<file path="config.mk">
export PLATFORM = ihp-sg13g2
export DESIGN_NAME = bit_diff_rr_sched
export DESIGN_NICKNAME = d
export VERILOG_FILES = /design/src/rtl/bit_diff_rr_sched.sv
export SDC_FILE = /design/constraint.sdc
export NUM_CORES = 1
export LEC_CHECK = 0
export BUFFER_PORTS_ARGS = -buffer_cell sg13g2_buf_2
export CAP_MARGIN = 20
export CORE_MARGIN = 24
export CORE_UTILIZATION = 49
export CTS_CLUSTER_SIZE = 4
export DETAILED_ROUTE_END_ITERATION = 8
export GPL_TIMING_DRIVEN = 0
export PLACE_DENSITY_LB_ADDON = 0.1
export SLEW_MARGIN = 15
export SYNTH_ARGS = -nofsm -noshare
export SYNTH_HDL_FRONTEND = slang
export SYNTH_SLANG_ARGS = --single-unit
</file>
<file path="constraint.sdc">
create_clock -name clk -period 1.34 [get_ports clk]
set_input_delay 0.134 -clock clk [delete_from_list [all_inputs] [get_ports clk]]
set_output_delay 0.134 -clock clk [all_outputs]
set_load 0.02 [all_outputs]
</file>
<file path="src/rtl/bit_diff_rr_sched.sv">
// bit_diff_rr_sched
//   Time-shares one bit-difference core among NUM_REQ requesters. A round-robin
//   arbiter accepts one job at a time in IDLE. The sequencer pulses core_go and
//   waits for core_done, then presents {id, result, error} on a valid/ready
//   response channel. A watchdog aborts jobs whose core never answers.
module bit_diff_rr_sched #(
  parameter int NUM_REQ = 4,
  parameter int WIDTH   = 8,
  parameter int TIMEOUT = 64
) (
  input  logic                                clk,
  input  logic                                rst,
  input  logic [NUM_REQ-1:0]                  req_valid,
  input  logic [NUM_REQ*WIDTH-1:0]            req_data,
  output logic [NUM_REQ-1:0]                  req_ready,
  output logic                                rsp_valid,
  input  logic                                rsp_ready,
  output logic [$clog2(NUM_REQ)-1:0]          rsp_id,
  output logic signed [$clog2(2*WIDTH+1)-1:0] rsp_result,
  output logic                                rsp_error,
  output logic                                core_go,
  output logic [WIDTH-1:0]                    core_data,
  input  logic signed [$clog2(2*WIDTH+1)-1:0] core_result,
  input  logic                                core_done,
  output logic                                busy
);

  localparam int RW  = $clog2(2*WIDTH+1);
  localparam int IDW = $clog2(NUM_REQ);
  localparam int CW  = $clog2(TIMEOUT+1);
  localparam logic [CW-1:0]  CNT_LAST = CW'(TIMEOUT-1);
  localparam logic [IDW-1:0] IDX_LAST = IDW'(NUM_REQ-1);

  typedef enum logic [2:0] {
    S_IDLE  = 3'd0,
    S_ISSUE = 3'd1,
    S_ARM   = 3'd2,
    S_WAIT  = 3'd3,
    S_RESP  = 3'd4
  } state_t;

  state_t                state_r, state_s;
  logic [IDW-1:0]        ptr_r, ptr_s;
  logic [CW-1:0]         cnt_r, cnt_s;
  logic [WIDTH-1:0]      data_r, data_s;
  logic [IDW-1:0]        id_r, id_s;
  logic signed [RW-1:0]  res_r, res_s;
  logic                  err_r, err_s;
  logic                  go_r, rsp_valid_r, busy_r;
  logic                  grant_any_s;
  logic [IDW-1:0]        grant_idx_s;
  logic [NUM_REQ-1:0]    grant_vec_s;

  // Index reached by stepping 'off' places from 'base' around the requester ring.
  function automatic logic [IDW-1:0] rr_idx(input logic [IDW-1:0] base, input int unsigned off);
    int unsigned sum;
    sum = 32'(base) + off;
    return IDW'(sum % 32'(NUM_REQ));
  endfunction

  // Round-robin search: first asserted request starting at the pointer.
  always_comb begin
    grant_any_s = 1'b0;
    grant_idx_s = '0;
    for (int unsigned k = 0; k < 32'(NUM_REQ); k++) begin
      if (!grant_any_s && req_valid[rr_idx(ptr_r, k)]) begin
        grant_any_s = 1'b1;
        grant_idx_s = rr_idx(ptr_r, k);
      end else begin
        grant_any_s = grant_any_s;
      end
    end
  end

  // One-hot accept pulse, only while idle and never during reset.
  always_comb begin
    grant_vec_s = '0;
    if ((state_r == S_IDLE) && grant_any_s && !rst) begin
      grant_vec_s[grant_idx_s] = 1'b1;
    end else begin
      grant_vec_s = '0;
    end
  end

  // Sequencer next-state and datapath capture.
  always_comb begin
    state_s = state_r;
    ptr_s   = ptr_r;
    cnt_s   = cnt_r;
    data_s  = data_r;
    id_s    = id_r;
    res_s   = res_r;
    err_s   = err_r;
    case (state_r)
      S_IDLE: begin
        if (grant_any_s) begin
          state_s = S_ISSUE;
          data_s  = req_data[int'(grant_idx_s)*WIDTH +: WIDTH];
          id_s    = grant_idx_s;
          if (grant_idx_s == IDX_LAST) begin
            ptr_s = '0;
          end else begin
            ptr_s = grant_idx_s + IDW'(1);
          end
        end else begin
          state_s = S_IDLE;
        end
      end
      S_ISSUE: begin
        state_s = S_ARM;
      end
      S_ARM: begin
        // done may still be high from the previous job here; it is ignored
        cnt_s   = '0;
        state_s = S_WAIT;
      end
      S_WAIT: begin
        if (core_done) begin
          res_s   = core_result;
          err_s   = 1'b0;
          state_s = S_RESP;
        end else if (cnt_r == CNT_LAST) begin
          res_s   = '0;
          err_s   = 1'b1;
          state_s = S_RESP;
        end else begin
          cnt_s = cnt_r + CW'(1);
        end
      end
      S_RESP: begin
        if (rsp_ready) begin
          state_s = S_IDLE;
        end else begin
          state_s = S_RESP;
        end
      end
      default: begin
        state_s = S_IDLE;
      end
    endcase
  end

  // State, datapath and registered status flags; async reset aborts any job.
  always_ff @(posedge clk or posedge rst) begin
    if (rst) begin
      state_r     <= S_IDLE;
      ptr_r       <= '0;
      cnt_r       <= '0;
      data_r      <= '0;
      id_r        <= '0;
      res_r       <= '0;
      err_r       <= 1'b0;
      go_r        <= 1'b0;
      rsp_valid_r <= 1'b0;
      busy_r      <= 1'b0;
    end else begin
      state_r     <= state_s;
      ptr_r       <= ptr_s;
      cnt_r       <= cnt_s;
      data_r      <= data_s;
      id_r        <= id_s;
      res_r       <= res_s;
      err_r       <= err_s;
      go_r        <= (state_s == S_ISSUE);
      rsp_valid_r <= (state_s == S_RESP);
      busy_r      <= (state_s != S_IDLE);
    end
  end

  assign req_ready  = grant_vec_s;
  assign core_go    = go_r;
  assign core_data  = data_r;
  assign rsp_valid  = rsp_valid_r;
  assign rsp_id     = id_r;
  assign rsp_result = res_r;
  assign rsp_error  = err_r;
  assign busy       = busy_r;

endmodule

</file>
Yosys cells after proc, flatten, opt, wreduce, memory -nomap -nowiden
Cells that the tools add are included.
{"block": "classes", "n_reduce_logical": 17, "n_addsub": 5, "n_mux": 32, "magnitude_cmp": 6, "eq_ne": 10, "shift": 1}
{"operator": "$shiftx 32x6->8", "count": 1}
{"operator": "$lt 2x3->1 const B", "count": 5}
{"operator": "$pmux 3 s5", "count": 1}
{"operator": "$mux 7", "count": 2}
{"operator": "$pmux 7 s2", "count": 1}
{"operator": "$mux 1", "count": 12}
{"operator": "$mux 2", "count": 5}
{"operator": "$mux 5", "count": 2}
{"operator": "$mux 3", "count": 3}
{"operator": "$bmux 1 s2", "count": 4}
{"operator": "$add 7x1->7 const B", "count": 1}
{"operator": "$eq 7x6->1 const B", "count": 1}
{"operator": "$eq 3x1->1 const B", "count": 2}
{"operator": "$eq 3x2->1 const B", "count": 2}
{"operator": "$eq 3x3->1 const B", "count": 2}
{"operator": "$logic_and 1x1->1", "count": 6}
{"operator": "$add 2x1->2 const B", "count": 2}
{"operator": "$add 2x2->2 const B", "count": 2}
{"operator": "$logic_not 1->1", "count": 4}
{"operator": "$mux 4", "count": 1}
{"operator": "$ne 2x2->1 const B", "count": 2}
{"operator": "$reduce_and 2->1", "count": 2}
{"operator": "$reduce_bool 2->1", "count": 2}
{"operator": "$logic_not 3->1", "count": 1}
{"operator": "5 further kinds", "count": 5}
{"block": "totals", "inputBits": 45, "regBits": 31, "out_inout_bits": 23}

Logic depth before layout (Yosys ltp)
Gate-level depths: netlist of run 1.
{"block": "depth", "word_depth": 17, "depth_mapped": 6, "depth_no_buf": 5}

Worst setup path after synthesis of run 1
No wires, ideal clock.
{"block": "synth_timing", "path_kind": "register -> output", "startpoint": "register ptr_r[1]", "endpoint": "output req_ready[1]", "arrival_ns": 1.109, "path_buffers": 1, "path_stages_with_launch": 7, "required_time_ns": 1.206, "setup_slack_ns": 0.097, "path_cell_list": "dfrbpq_1 > mux2_1 > nor2b_1 > nor3_2 > buf_8 > inv_1 > nor4_1"}
{"block": "synth_via", "elab_chain_cells": 17, "elab_cells_between_ends": 33, "classes_between": "add/sub (3); order compare (2); mux (19); reduce/logical (9)"}
{"element": "from (decl)", "line": "43", "rtl": "logic [IDW-1:0] ptr_r, ptr_s;"}
{"element": "from (signal assigned)", "line": "158", "rtl": "ptr_r <= ptr_s;"}
{"element": "parallel branches: the longest is 16 deep, another holds $lt 2x3->1"}
{"element": "$mux 4 (*)", "line": "78", "rtl": "if ((state_r == S_IDLE) && grant_any_s && !rst) begin"}
{"element": "to (decl)", "line": "15", "rtl": "output logic [NUM_REQ-1:0] req_ready,"}
Every way passes the cells marked *. The select of a mux whose other input is x is not followed.

Final worst setup path of run 1
{"block": "layout_timing", "startpoint": "register ptr_r[0]", "endpoint": "output req_ready[1]"}
The elaborated chain is that of the path after synthesis.

==> impl_summary.log, run 1 <==
INFO  metric fmax = 0.7829 GHz
INFO  metric finalWorstPathRequiredPeriod = 1.277 ns
INFO  metric synth_area = 2830 sq um
INFO  metric instance_count_along_the_most_critical_hold_path = 3
INFO  metric num-fill-cells = ~260
INFO  metric synth_xor_area_frac = 0.02051
INFO  metric fin_total_pwr = 0.003767 W
INFO  metric n_antenna_cell = 0
INFO  metric initial_utilization = 0.5197
INFO  metric synth.yosys.warnings = 1
INFO  metric startpoint_kind_of_the_worst_setup_timing_path = register
INFO  metric final_max_slew_viol_count = 0
INFO  metric clock_sinks = 30
INFO  metric nWellTaps = 0
INFO  metric synthSimpleGateAreaFrac = 0.1346
INFO  metric cp_slowest_stage_delay = ~0.19 ns
INFO  metric compound_cell_area_share_of_the_yosys_netlist = 0.09993
INFO  metric seqPwrFrac = 0.498
INFO  metric worstSkewPairLatency = about 0.21 ns
INFO  metric synth_cells = roughly 140
INFO  metric h-tree-depth = 3
INFO  metric power.clock.fraction = 0.120
INFO  metric route.detailed.wl_per_inst = 28.60 um
INFO  metric clock-root-buffer = sg13g2_buf_4
INFO  metric vdd_ir_drop_max = 8614 uV
INFO  metric worst-endpoint-arrival = 1.14 ns
INFO  metric postSynthAreaPerCell = 19.66 sq um
INFO  metric hold_buffers = 0
INFO  metric hold_path_origin = core_result[0]
INFO  metric net_total_in_the_final_layout = between 200 and 300
INFO  metric critPathCaptureType = output port
INFO  metric synth_mux_area_frac = 0.1718
INFO  metric most-common-layout-cells = 69 x sg13g2_buf_2, 27 x sg13g2_dfrbpq_1, 18 x sg13g2_buf_1
INFO  metric cell_internal_pwr = 0.002715 W
INFO  metric vias_in_the_first_global_route = about 1400
INFO  metric overall_overflow_remaining_after_global_route = 0
INFO  metric number_of_rows_created_at_floorplan = 19
INFO  metric detailedPlacementHpwl = between 5000 and 6000 um
INFO  metric layout_commonest_cell = sg13g2_buf_2
INFO  metric grt_antenna_before_repair = 0
INFO  metric skew = 0.004750 ns
INFO  metric layoutNonFillerInstCount = 240
INFO  metric power.static_leakage = 128.0 nW
INFO  metric fraction_of_final_layout_cells_with_drive_strength_greater_than_1 = 0.4042
INFO  metric core_area = 5447 sq um
INFO  metric grt_util_all_layers = 0.06120
INFO  metric worst_r2r_startpoint = ptr_r[1]
INFO  metric timing.max_slew.rel_slack = 0.9022
INFO  metric fin_crit_sh = 0.9532
INFO  metric worstPathMaxFanout = 8
INFO  metric p_sw_frac = 0.2793
INFO  metric cts_tree = built
INFO  metric final_hold_viol_count = 0
INFO  metric drc = 0
INFO  metric totalNegativeSetupSlack = 0 ns
INFO  metric outcome = finished, final reports clean
INFO  metric die_area = 15380 sq um
INFO  metric min_delay_worst_endpoint = rsp_result[0]
INFO  metric cpMostUsedCell = sg13g2_a21oi_2
INFO  metric cpLargestDelayFamily = buffers and inverters
INFO  metric count_of_buffers_from_port_buffering = between 60 and 70
INFO  metric cts_inserted_buffers = 9
INFO  metric via_per_inst = 6.054
INFO  metric ant_nets = 0
INFO  metric main_combinational_cell_family_by_area_after_synthesis = multiplexers
INFO  metric chipWidth = approximately 120 um
INFO  metric critical-path-slowest-cell = sg13g2_dfrbpq_1
INFO  metric syn_nets = around 190
INFO  metric final_util = 0.7029
INFO  metric timing_worst_setup_path_type = reg2out
INFO  metric cellPowerDensity = 984.0 nW/um^2
INFO  metric synth_unique_cells = 26
INFO  metric synth-seq-area-share = 0.5193
INFO  metric drv_fanout = 0
INFO  metric crit_path_cell_trace = nand2b_2 > a21oi_2 > a21oi_2 > buf_8 > buf_4 > nor4_2 > buf_2
INFO  metric number_of_iterations_in_the_first_detailed_routing_pass = 4
INFO  metric via_count = 1453
INFO  metric numPlacedInstances = 222
INFO  metric reg2reg_to = core_data[1]
INFO  metric unrepaired_setup_endpoints_after_global_routing = true
INFO  metric yosysTopAreaCellShare = 0.5193
INFO  metric worst_hold_path_type = in2reg
INFO  metric pin_count_of_the_biggest_net_entering_global_routing = 9
INFO  metric place_congestion = 0.5015
INFO  metric fin_worst_hold_slack = 0.09791 ns
INFO  metric slack_of_the_worst_reg_to_reg_path = about 0.14 ns
INFO  metric critPathBufInv = 3
INFO  metric flow.area_growth_from_synthesis = 35.26%
INFO  metric power_switching = 0.001052 W
INFO  metric yosysTopAreaCell = sg13g2_dfrbpq_1
INFO  metric maxCapViolations = 0
INFO  metric clk_pin_slew_worst_setup_hold_paths = 0.04 ns
INFO  metric fp.dieH = 124.0 um
INFO  metric clock_tree.buffer_depth = 2
INFO  metric tightestPinTransition = 0.2452 ns
INFO  metric setup-violations-final = 0
INFO  metric pin_count = 68
INFO  metric synth.area.top_cells = sg13g2_dfrbpq_1 52%, sg13g2_mux4_1 11%, sg13g2_mux2_1 6.4%
INFO  metric synth.ff_latch_count = 30
INFO  metric share_comb_of_total_power = 0.382
INFO  metric grt_pass1_wl = 10070 um
INFO  metric postRouteWirelength = 6865 um
INFO  metric crit_required = 1.21 ns
INFO  metric detail_route.iter0.violations = roughly 90
INFO  metric worst_r2r_path_cells = 7
-- layout make-up --
cell class                 count  area, sq um  area share
multi-input combinational     92         1272      0.3322
buffer                         5        70.76     0.01848
inverter                      15        83.46     0.02180
timing repair buffer          87        785.6      0.2052
sequential                    30         1475      0.3853
clock buffer                   9        130.6     0.03412
clock inverter                 2        10.89    0.002844
-- Yosys cell counts --
library cell	count
sg13g2_buf_1	4
sg13g2_buf_8	1
sg13g2_dfrbpq_1	30
sg13g2_nor3_2	1
sg13g2_or2_1	1
sg13g2_a21o_1	1
sg13g2_nor4_1	5
sg13g2_xnor2_1	4
sg13g2_inv_1	15
sg13g2_a22oi_1	6
sg13g2_nand4_1	2
sg13g2_mux2_1	10
sg13g2_nand2b_1	2
sg13g2_nand2_1	6
sg13g2_nor2b_1	3
sg13g2_nand3b_1	2
sg13g2_and2_1	4
sg13g2_nand3_1	4
sg13g2_a21oi_1	14
sg13g2_mux4_1	8
sg13g2_a21oi_2	1
sg13g2_and3_1	1
sg13g2_buf_2	2
sg13g2_o21ai_1	7
sg13g2_or4_1	1
sg13g2_nor2_1	9
-- worst reg2reg max path, delay by kind of cell (launching register included) --
kind	cells	stage delay, ns
buf+inv	2	0.24
flops	1	0.21
simple gates	2	0.17
compound gates	1	0.13
mux	2	0.35
-- kinds of logic after synthesis --
| group | Yosys count |
|---|---|
| xor+xnor | 4 |
| flops | 30 |
| mux | 18 |
| buf+inv | 22 |
| compound gates | 29 |
| simple gates | 41 |
-- layer usage --
layer / wire length, um / track usage
Metal2: 4164 / 0.1749
Metal3: 2462 / 0.07983
Metal4: 227 / 0.001788
Metal5: 11 / 0
-- sequential cells by signal (all words and copies together) (netlist names), 2 cells and up --
signal,cells
cnt_r,7
state_r,2
rsp_result,5
ptr_r,2
core_data,8
rsp_id,2
-- how the worst max path moves through the flow --
stage,start,endpoint,slack [ns],cells past startpoint
after global routing,ptr_r[1],req_ready[3],-0.03,7
after CTS,ptr_r[1],req_ready[0],0.003,7
after detailed placement,ptr_r[1],core_data[2],-0.20,7
after global placement,ptr_r[1],core_data[0],0.09,6
after floorplan,ptr_r[1],req_ready[1],0.1,6
final,ptr_r[0],req_ready[1],0.06,7
-- power by group through the flow --
stage	registers [W]	clock network, W	logic [W]
2_1_floorplan	0.00200	0	0.000761
6_report	0.00187	0.000452	0.00144
4_1_cts	0.00187	0.000468	0.00139
5_1_grt	0.00191	0.000512	0.00157
3_5_place_dp	0.00188	0	0.00135
3_3_place_gp	0.00187	0	0.00127
-- metrics by stage --
stage          instance area (sq um)  setup slack (ns)
6_report                        3828           0.06275
3_3_place_gp                    3438           0.08754
5_1_grt                         3828          -0.02641
3_5_place_dp                    3518           -0.1984
4_1_cts                         3721          0.002964
2_1_floorplan                   2830           0.09685
-- what timing repair did --
action | 4_1_cts | 5_1_grt
pin swaps | 2 | 7
setup endpoints to repair | 15 | 10
gates resized for setup | 10 | 10
setup buffers | 2 | 7
(Power assumes the default switching activity.)
==> inputs of run 2 (changes only) <==
--- a/config.mk
+++ b/config.mk
@@ -8,7 +8,7 @@
 export BUFFER_PORTS_ARGS = -buffer_cell sg13g2_buf_2
 export CAP_MARGIN = 20
 export CORE_MARGIN = 24
-export CORE_UTILIZATION = 49
+export CORE_UTILIZATION = 42
 export CTS_CLUSTER_SIZE = 4
 export DETAILED_ROUTE_END_ITERATION = 8
 export GPL_TIMING_DRIVEN = 0
==> run 2 against run 1 <==
Against the previous run: routed wire length grew 4.7%; die area grew 10%; largest power group unchanged; register-to-register slack lost 0.02 ns; non-clock buffer count grew 9; core utilization shrank 10 points.
==> impl_summary.log, run 2 (synthesis gave the netlist of run 1 again) <==
INFO  metric worstPathMaxFanout = 5 (-3)
INFO  metric worst_hold_path_type = in2reg
INFO  metric n_antenna_cell = 0 (unchanged)
INFO  metric fin_total_pwr = 0.003878 W (+2.9%)
INFO  metric finalWorstPathRequiredPeriod = 1.313 ns (+0.03612 ns)
INFO  metric detailedPlacementHpwl = 5585 um (+0.97%)
INFO  metric most-common-layout-cells = 70 x sg13g2_buf_2, 26 x sg13g2_buf_1, 26 x sg13g2_dfrbpq_1
INFO  metric post_place_setup_slack = -0.2059 ns (-0.007501 ns)
INFO  metric via_per_inst = 5.859 (-3.2%)
INFO  metric crit_required = 1.21 ns (about the same)
INFO  metric critPathCaptureType = output port
INFO  metric drc = 0 (unchanged)
INFO  metric vias_in_the_first_global_route = 1487 (+4.7%)
INFO  metric grt_use_metal4 = 0 (-0.001788)
INFO  metric fin_worst_hold_slack = 0.09401 ns (-0.003898 ns)
INFO  metric net_total_in_the_final_layout = 294 (+3.2%)
INFO  metric flip_flop_count_of_the_largest_register_all_copies_and_words_added = 8 (unchanged)
INFO  metric power_switching = 0.001099 W (+4.5%)
INFO  metric fp.dieH = 130.1 um (+4.9%)
INFO  metric maxCapViolations = 0 (unchanged)
INFO  metric grt_util_all_layers = 0.05769 (-0.003508)
INFO  metric final_hold_viol_count = 0 (unchanged)
INFO  metric count_of_buffers_from_port_buffering = 67 (unchanged)
INFO  metric fin_crit_sh = 0.9801 (+0.02695)
INFO  metric num-fill-cells = 362 (+40%)
INFO  metric drt-metal2-wl = 4262 um (+2.4%)
INFO  metric share_comb_of_total_power = 0.397 (+0.015)
INFO  metric postRouteWirelength = 7188 um (+4.7%)
INFO  metric detail_route.iter0.violations = 104 (+18%)
INFO  metric route.detailed.wl_per_inst = 28.87 um (+0.92%)
INFO  metric via_count = 1459 (+0.41%)
INFO  metric pin_count = 68 (unchanged)
INFO  metric power.clock.fraction = 0.121 (about the same)
INFO  metric chipWidth = 130.1 um (+4.9%)
INFO  metric seqPwrFrac = 0.483 (-0.015)
INFO  metric postPlaceCellArea = 3518 sq um (unchanged)
INFO  metric flow.area_growth_from_synthesis = 38.59%
INFO  metric tightestPinTransition = 0.2380 ns (-0.007133 ns)
INFO  metric worstSkewPairLatency = 0.22 ns (about the same)
INFO  metric place_congestion = 0.5725 (+14%)
INFO  metric p_sw_frac = 0.2835 (+0.004186)
INFO  metric grt_antenna_before_repair = 0 (unchanged)
INFO  metric core_area = 6516 sq um (+20%)
INFO  metric cts_tree = built
INFO  metric routed-wl-metal3 = 2800 um (+14%)
INFO  metric ant_nets = 0 (unchanged)
INFO  metric fmax = 0.7614 GHz (-2.7%)
INFO  metric fraction_of_final_layout_cells_with_drive_strength_greater_than_1 = 0.3855 (-0.01862)
INFO  metric setup_slack = 0.02664 ns (-0.03612 ns)
INFO  metric setup-violations-final = 0 (unchanged)
INFO  metric slack_of_the_worst_reg_to_reg_path = 0.12 ns (-0.02 ns)
INFO  metric worst_r2r_path_cells = 8 (+1)
INFO  metric pin_count_of_the_biggest_net_entering_global_routing = 9 (unchanged)
INFO  metric worst-endpoint-arrival = 1.18 ns (+0.04 ns)
INFO  metric unrepaired_setup_endpoints_after_global_routing = true
INFO  metric finalInstanceArea = 3923 sq um (+2.5%)
INFO  metric timing_worst_setup_path_type = reg2out
INFO  metric reg2reg_to = core_data[0]
INFO  metric detailroute.wirelength.metal4 = 114 um (-50%)
INFO  metric hold_path_origin = core_result[4]
INFO  metric grt_pass1_wl = 10570 um (+4.9%)
INFO  metric cts_inserted_buffers = 9 (unchanged)
INFO  metric cell_internal_pwr = 0.002778 W (+2.3%)
INFO  metric gr-max-usage-layer = Metal2
INFO  metric initial_utilization = 0.4344 (-0.08523)
INFO  metric clock_sinks = 30 (unchanged)
INFO  metric instance_count_along_the_most_critical_hold_path = 3 (unchanged)
INFO  metric power.static_leakage = 183.6 nW (+43%)
INFO  metric final_max_slew_viol_count = 0 (unchanged)
INFO  metric number_of_iterations_in_the_first_detailed_routing_pass = 4 (unchanged)
INFO  metric worst_r2r_startpoint = ptr_r[0]
INFO  metric clk_pin_slew_worst_setup_hold_paths = 0.04 ns (about the same)
INFO  metric h-tree-depth = 3 (unchanged)
INFO  metric drv_fanout = 0 (unchanged)
INFO  metric cellPowerDensity = 988.5 nW/um^2 (+0.46%)
INFO  metric min_delay_worst_endpoint = rsp_result[4]
INFO  metric layout_commonest_cell = sg13g2_buf_2
INFO  metric overall_overflow_remaining_after_global_route = 0 (unchanged)
INFO  metric hold_buffers = 0 (unchanged)
INFO  metric number_of_rows_created_at_floorplan = 21 (+2)
INFO  metric nWellTaps = 0 (unchanged)
INFO  metric gr-usage-metal3 = 0.08072 (+0.0008950)
INFO  metric die_area = 16920 sq um (+10%)
INFO  metric vdd_ir_drop_max = 8349 uV (-3.1%)
INFO  metric clock-root-buffer = sg13g2_buf_4
INFO  metric totalNegativeSetupSlack = 0 ns (unchanged)
INFO  metric skew = 0.007004 ns (+0.002255 ns)
INFO  metric clock_tree.buffer_depth = 2 (unchanged)
INFO  metric outcome = finished, final reports clean
INFO  metric startpoint_kind_of_the_worst_setup_timing_path = register
INFO  metric global_route.usage.metal2 = 0.1596 (-0.01530)
INFO  metric timing.max_slew.rel_slack = 0.9051 (+0.002845)
==> run 2: power by group through the flow <==
stage	clock, W	combinational [W]	sequential, W
2_1_floorplan	0	0.000761	0.00200
3_3_place_gp	0	0.00130	0.00186
3_5_place_dp	0	0.00136	0.00188
4_1_cts	0.000478	0.00146	0.00187
5_1_grt	0.000520	0.00169	0.00190
6_report	0.000468	0.00154	0.00187
==> run 2: routing by layer <==
layer	up-vias	part of all wire
Metal5	-	0.0015
Metal4	2	0.016
Metal3	26	0.39
Metal2	674	0.59
Metal1	757	-
==> run 2: layout make-up <==
| class | count | area [sq um] | share of cell area |
|---|---|---|---|
| clock buffers | 9 | 130.6 | 0.03330 |
| repair buffers | 96 | 898.1 | 0.2290 |
| inverters | 15 | 94.35 | 0.02405 |
| clock inverters | 2 | 10.89 | 0.002775 |
| plain buffers | 5 | 56.25 | 0.01434 |
| flip-flops and latches | 30 | 1477 | 0.3765 |
| multi-input cells | 92 | 1256 | 0.3201 |
==> run 2: how the worst max path moves through the flow <==
stage	cells past startpoint	slack, ns	end	start
finish	7	0.03	req_ready[0]	ptr_r[0]
global route	7	-0.05	req_ready[0]	ptr_r[0]
CTS	6	0.0005	req_ready[2]	rsp_valid
detailed placement	8	-0.21	req_ready[1]	ptr_r[1]
global placement	6	0.06	core_data[2]	ptr_r[1]
floorplan	6	0.1	req_ready[1]	ptr_r[1]
==> run 2: metrics by stage <==
| stage | util | instances |
|---|---|---|
| after detailed placement | 0.5400 | 222 |
| after CTS | 0.5806 | 239 |
| final | 0.6021 | 249 |
| after global routing | 0.6021 | 249 |
| after global placement | 0.5277 | 211 |
| after floorplan | - | 144 |
==> run 2: critical path: stages, from the launching register on <==
cell and delay (ns):
sg13g2_dfrbpq_2 0.20, sg13g2_nand2b_1 0.11, sg13g2_a21oi_1 0.12, sg13g2_a21oi_2 0.07
sg13g2_buf_8 0.10, sg13g2_buf_1 0.10, sg13g2_nor4_2 0.11, sg13g2_buf_2 0.14
==> run 2: what timing repair did <==
action / CTS / global route
setup buffers: 8 / 12
hold endpoints to repair: 0 / 0
resized for setup: 16 / 9
endpoints found under the setup margin: 10 / 15
pin swaps: 2 / 3
gates cloned: 0 / 0
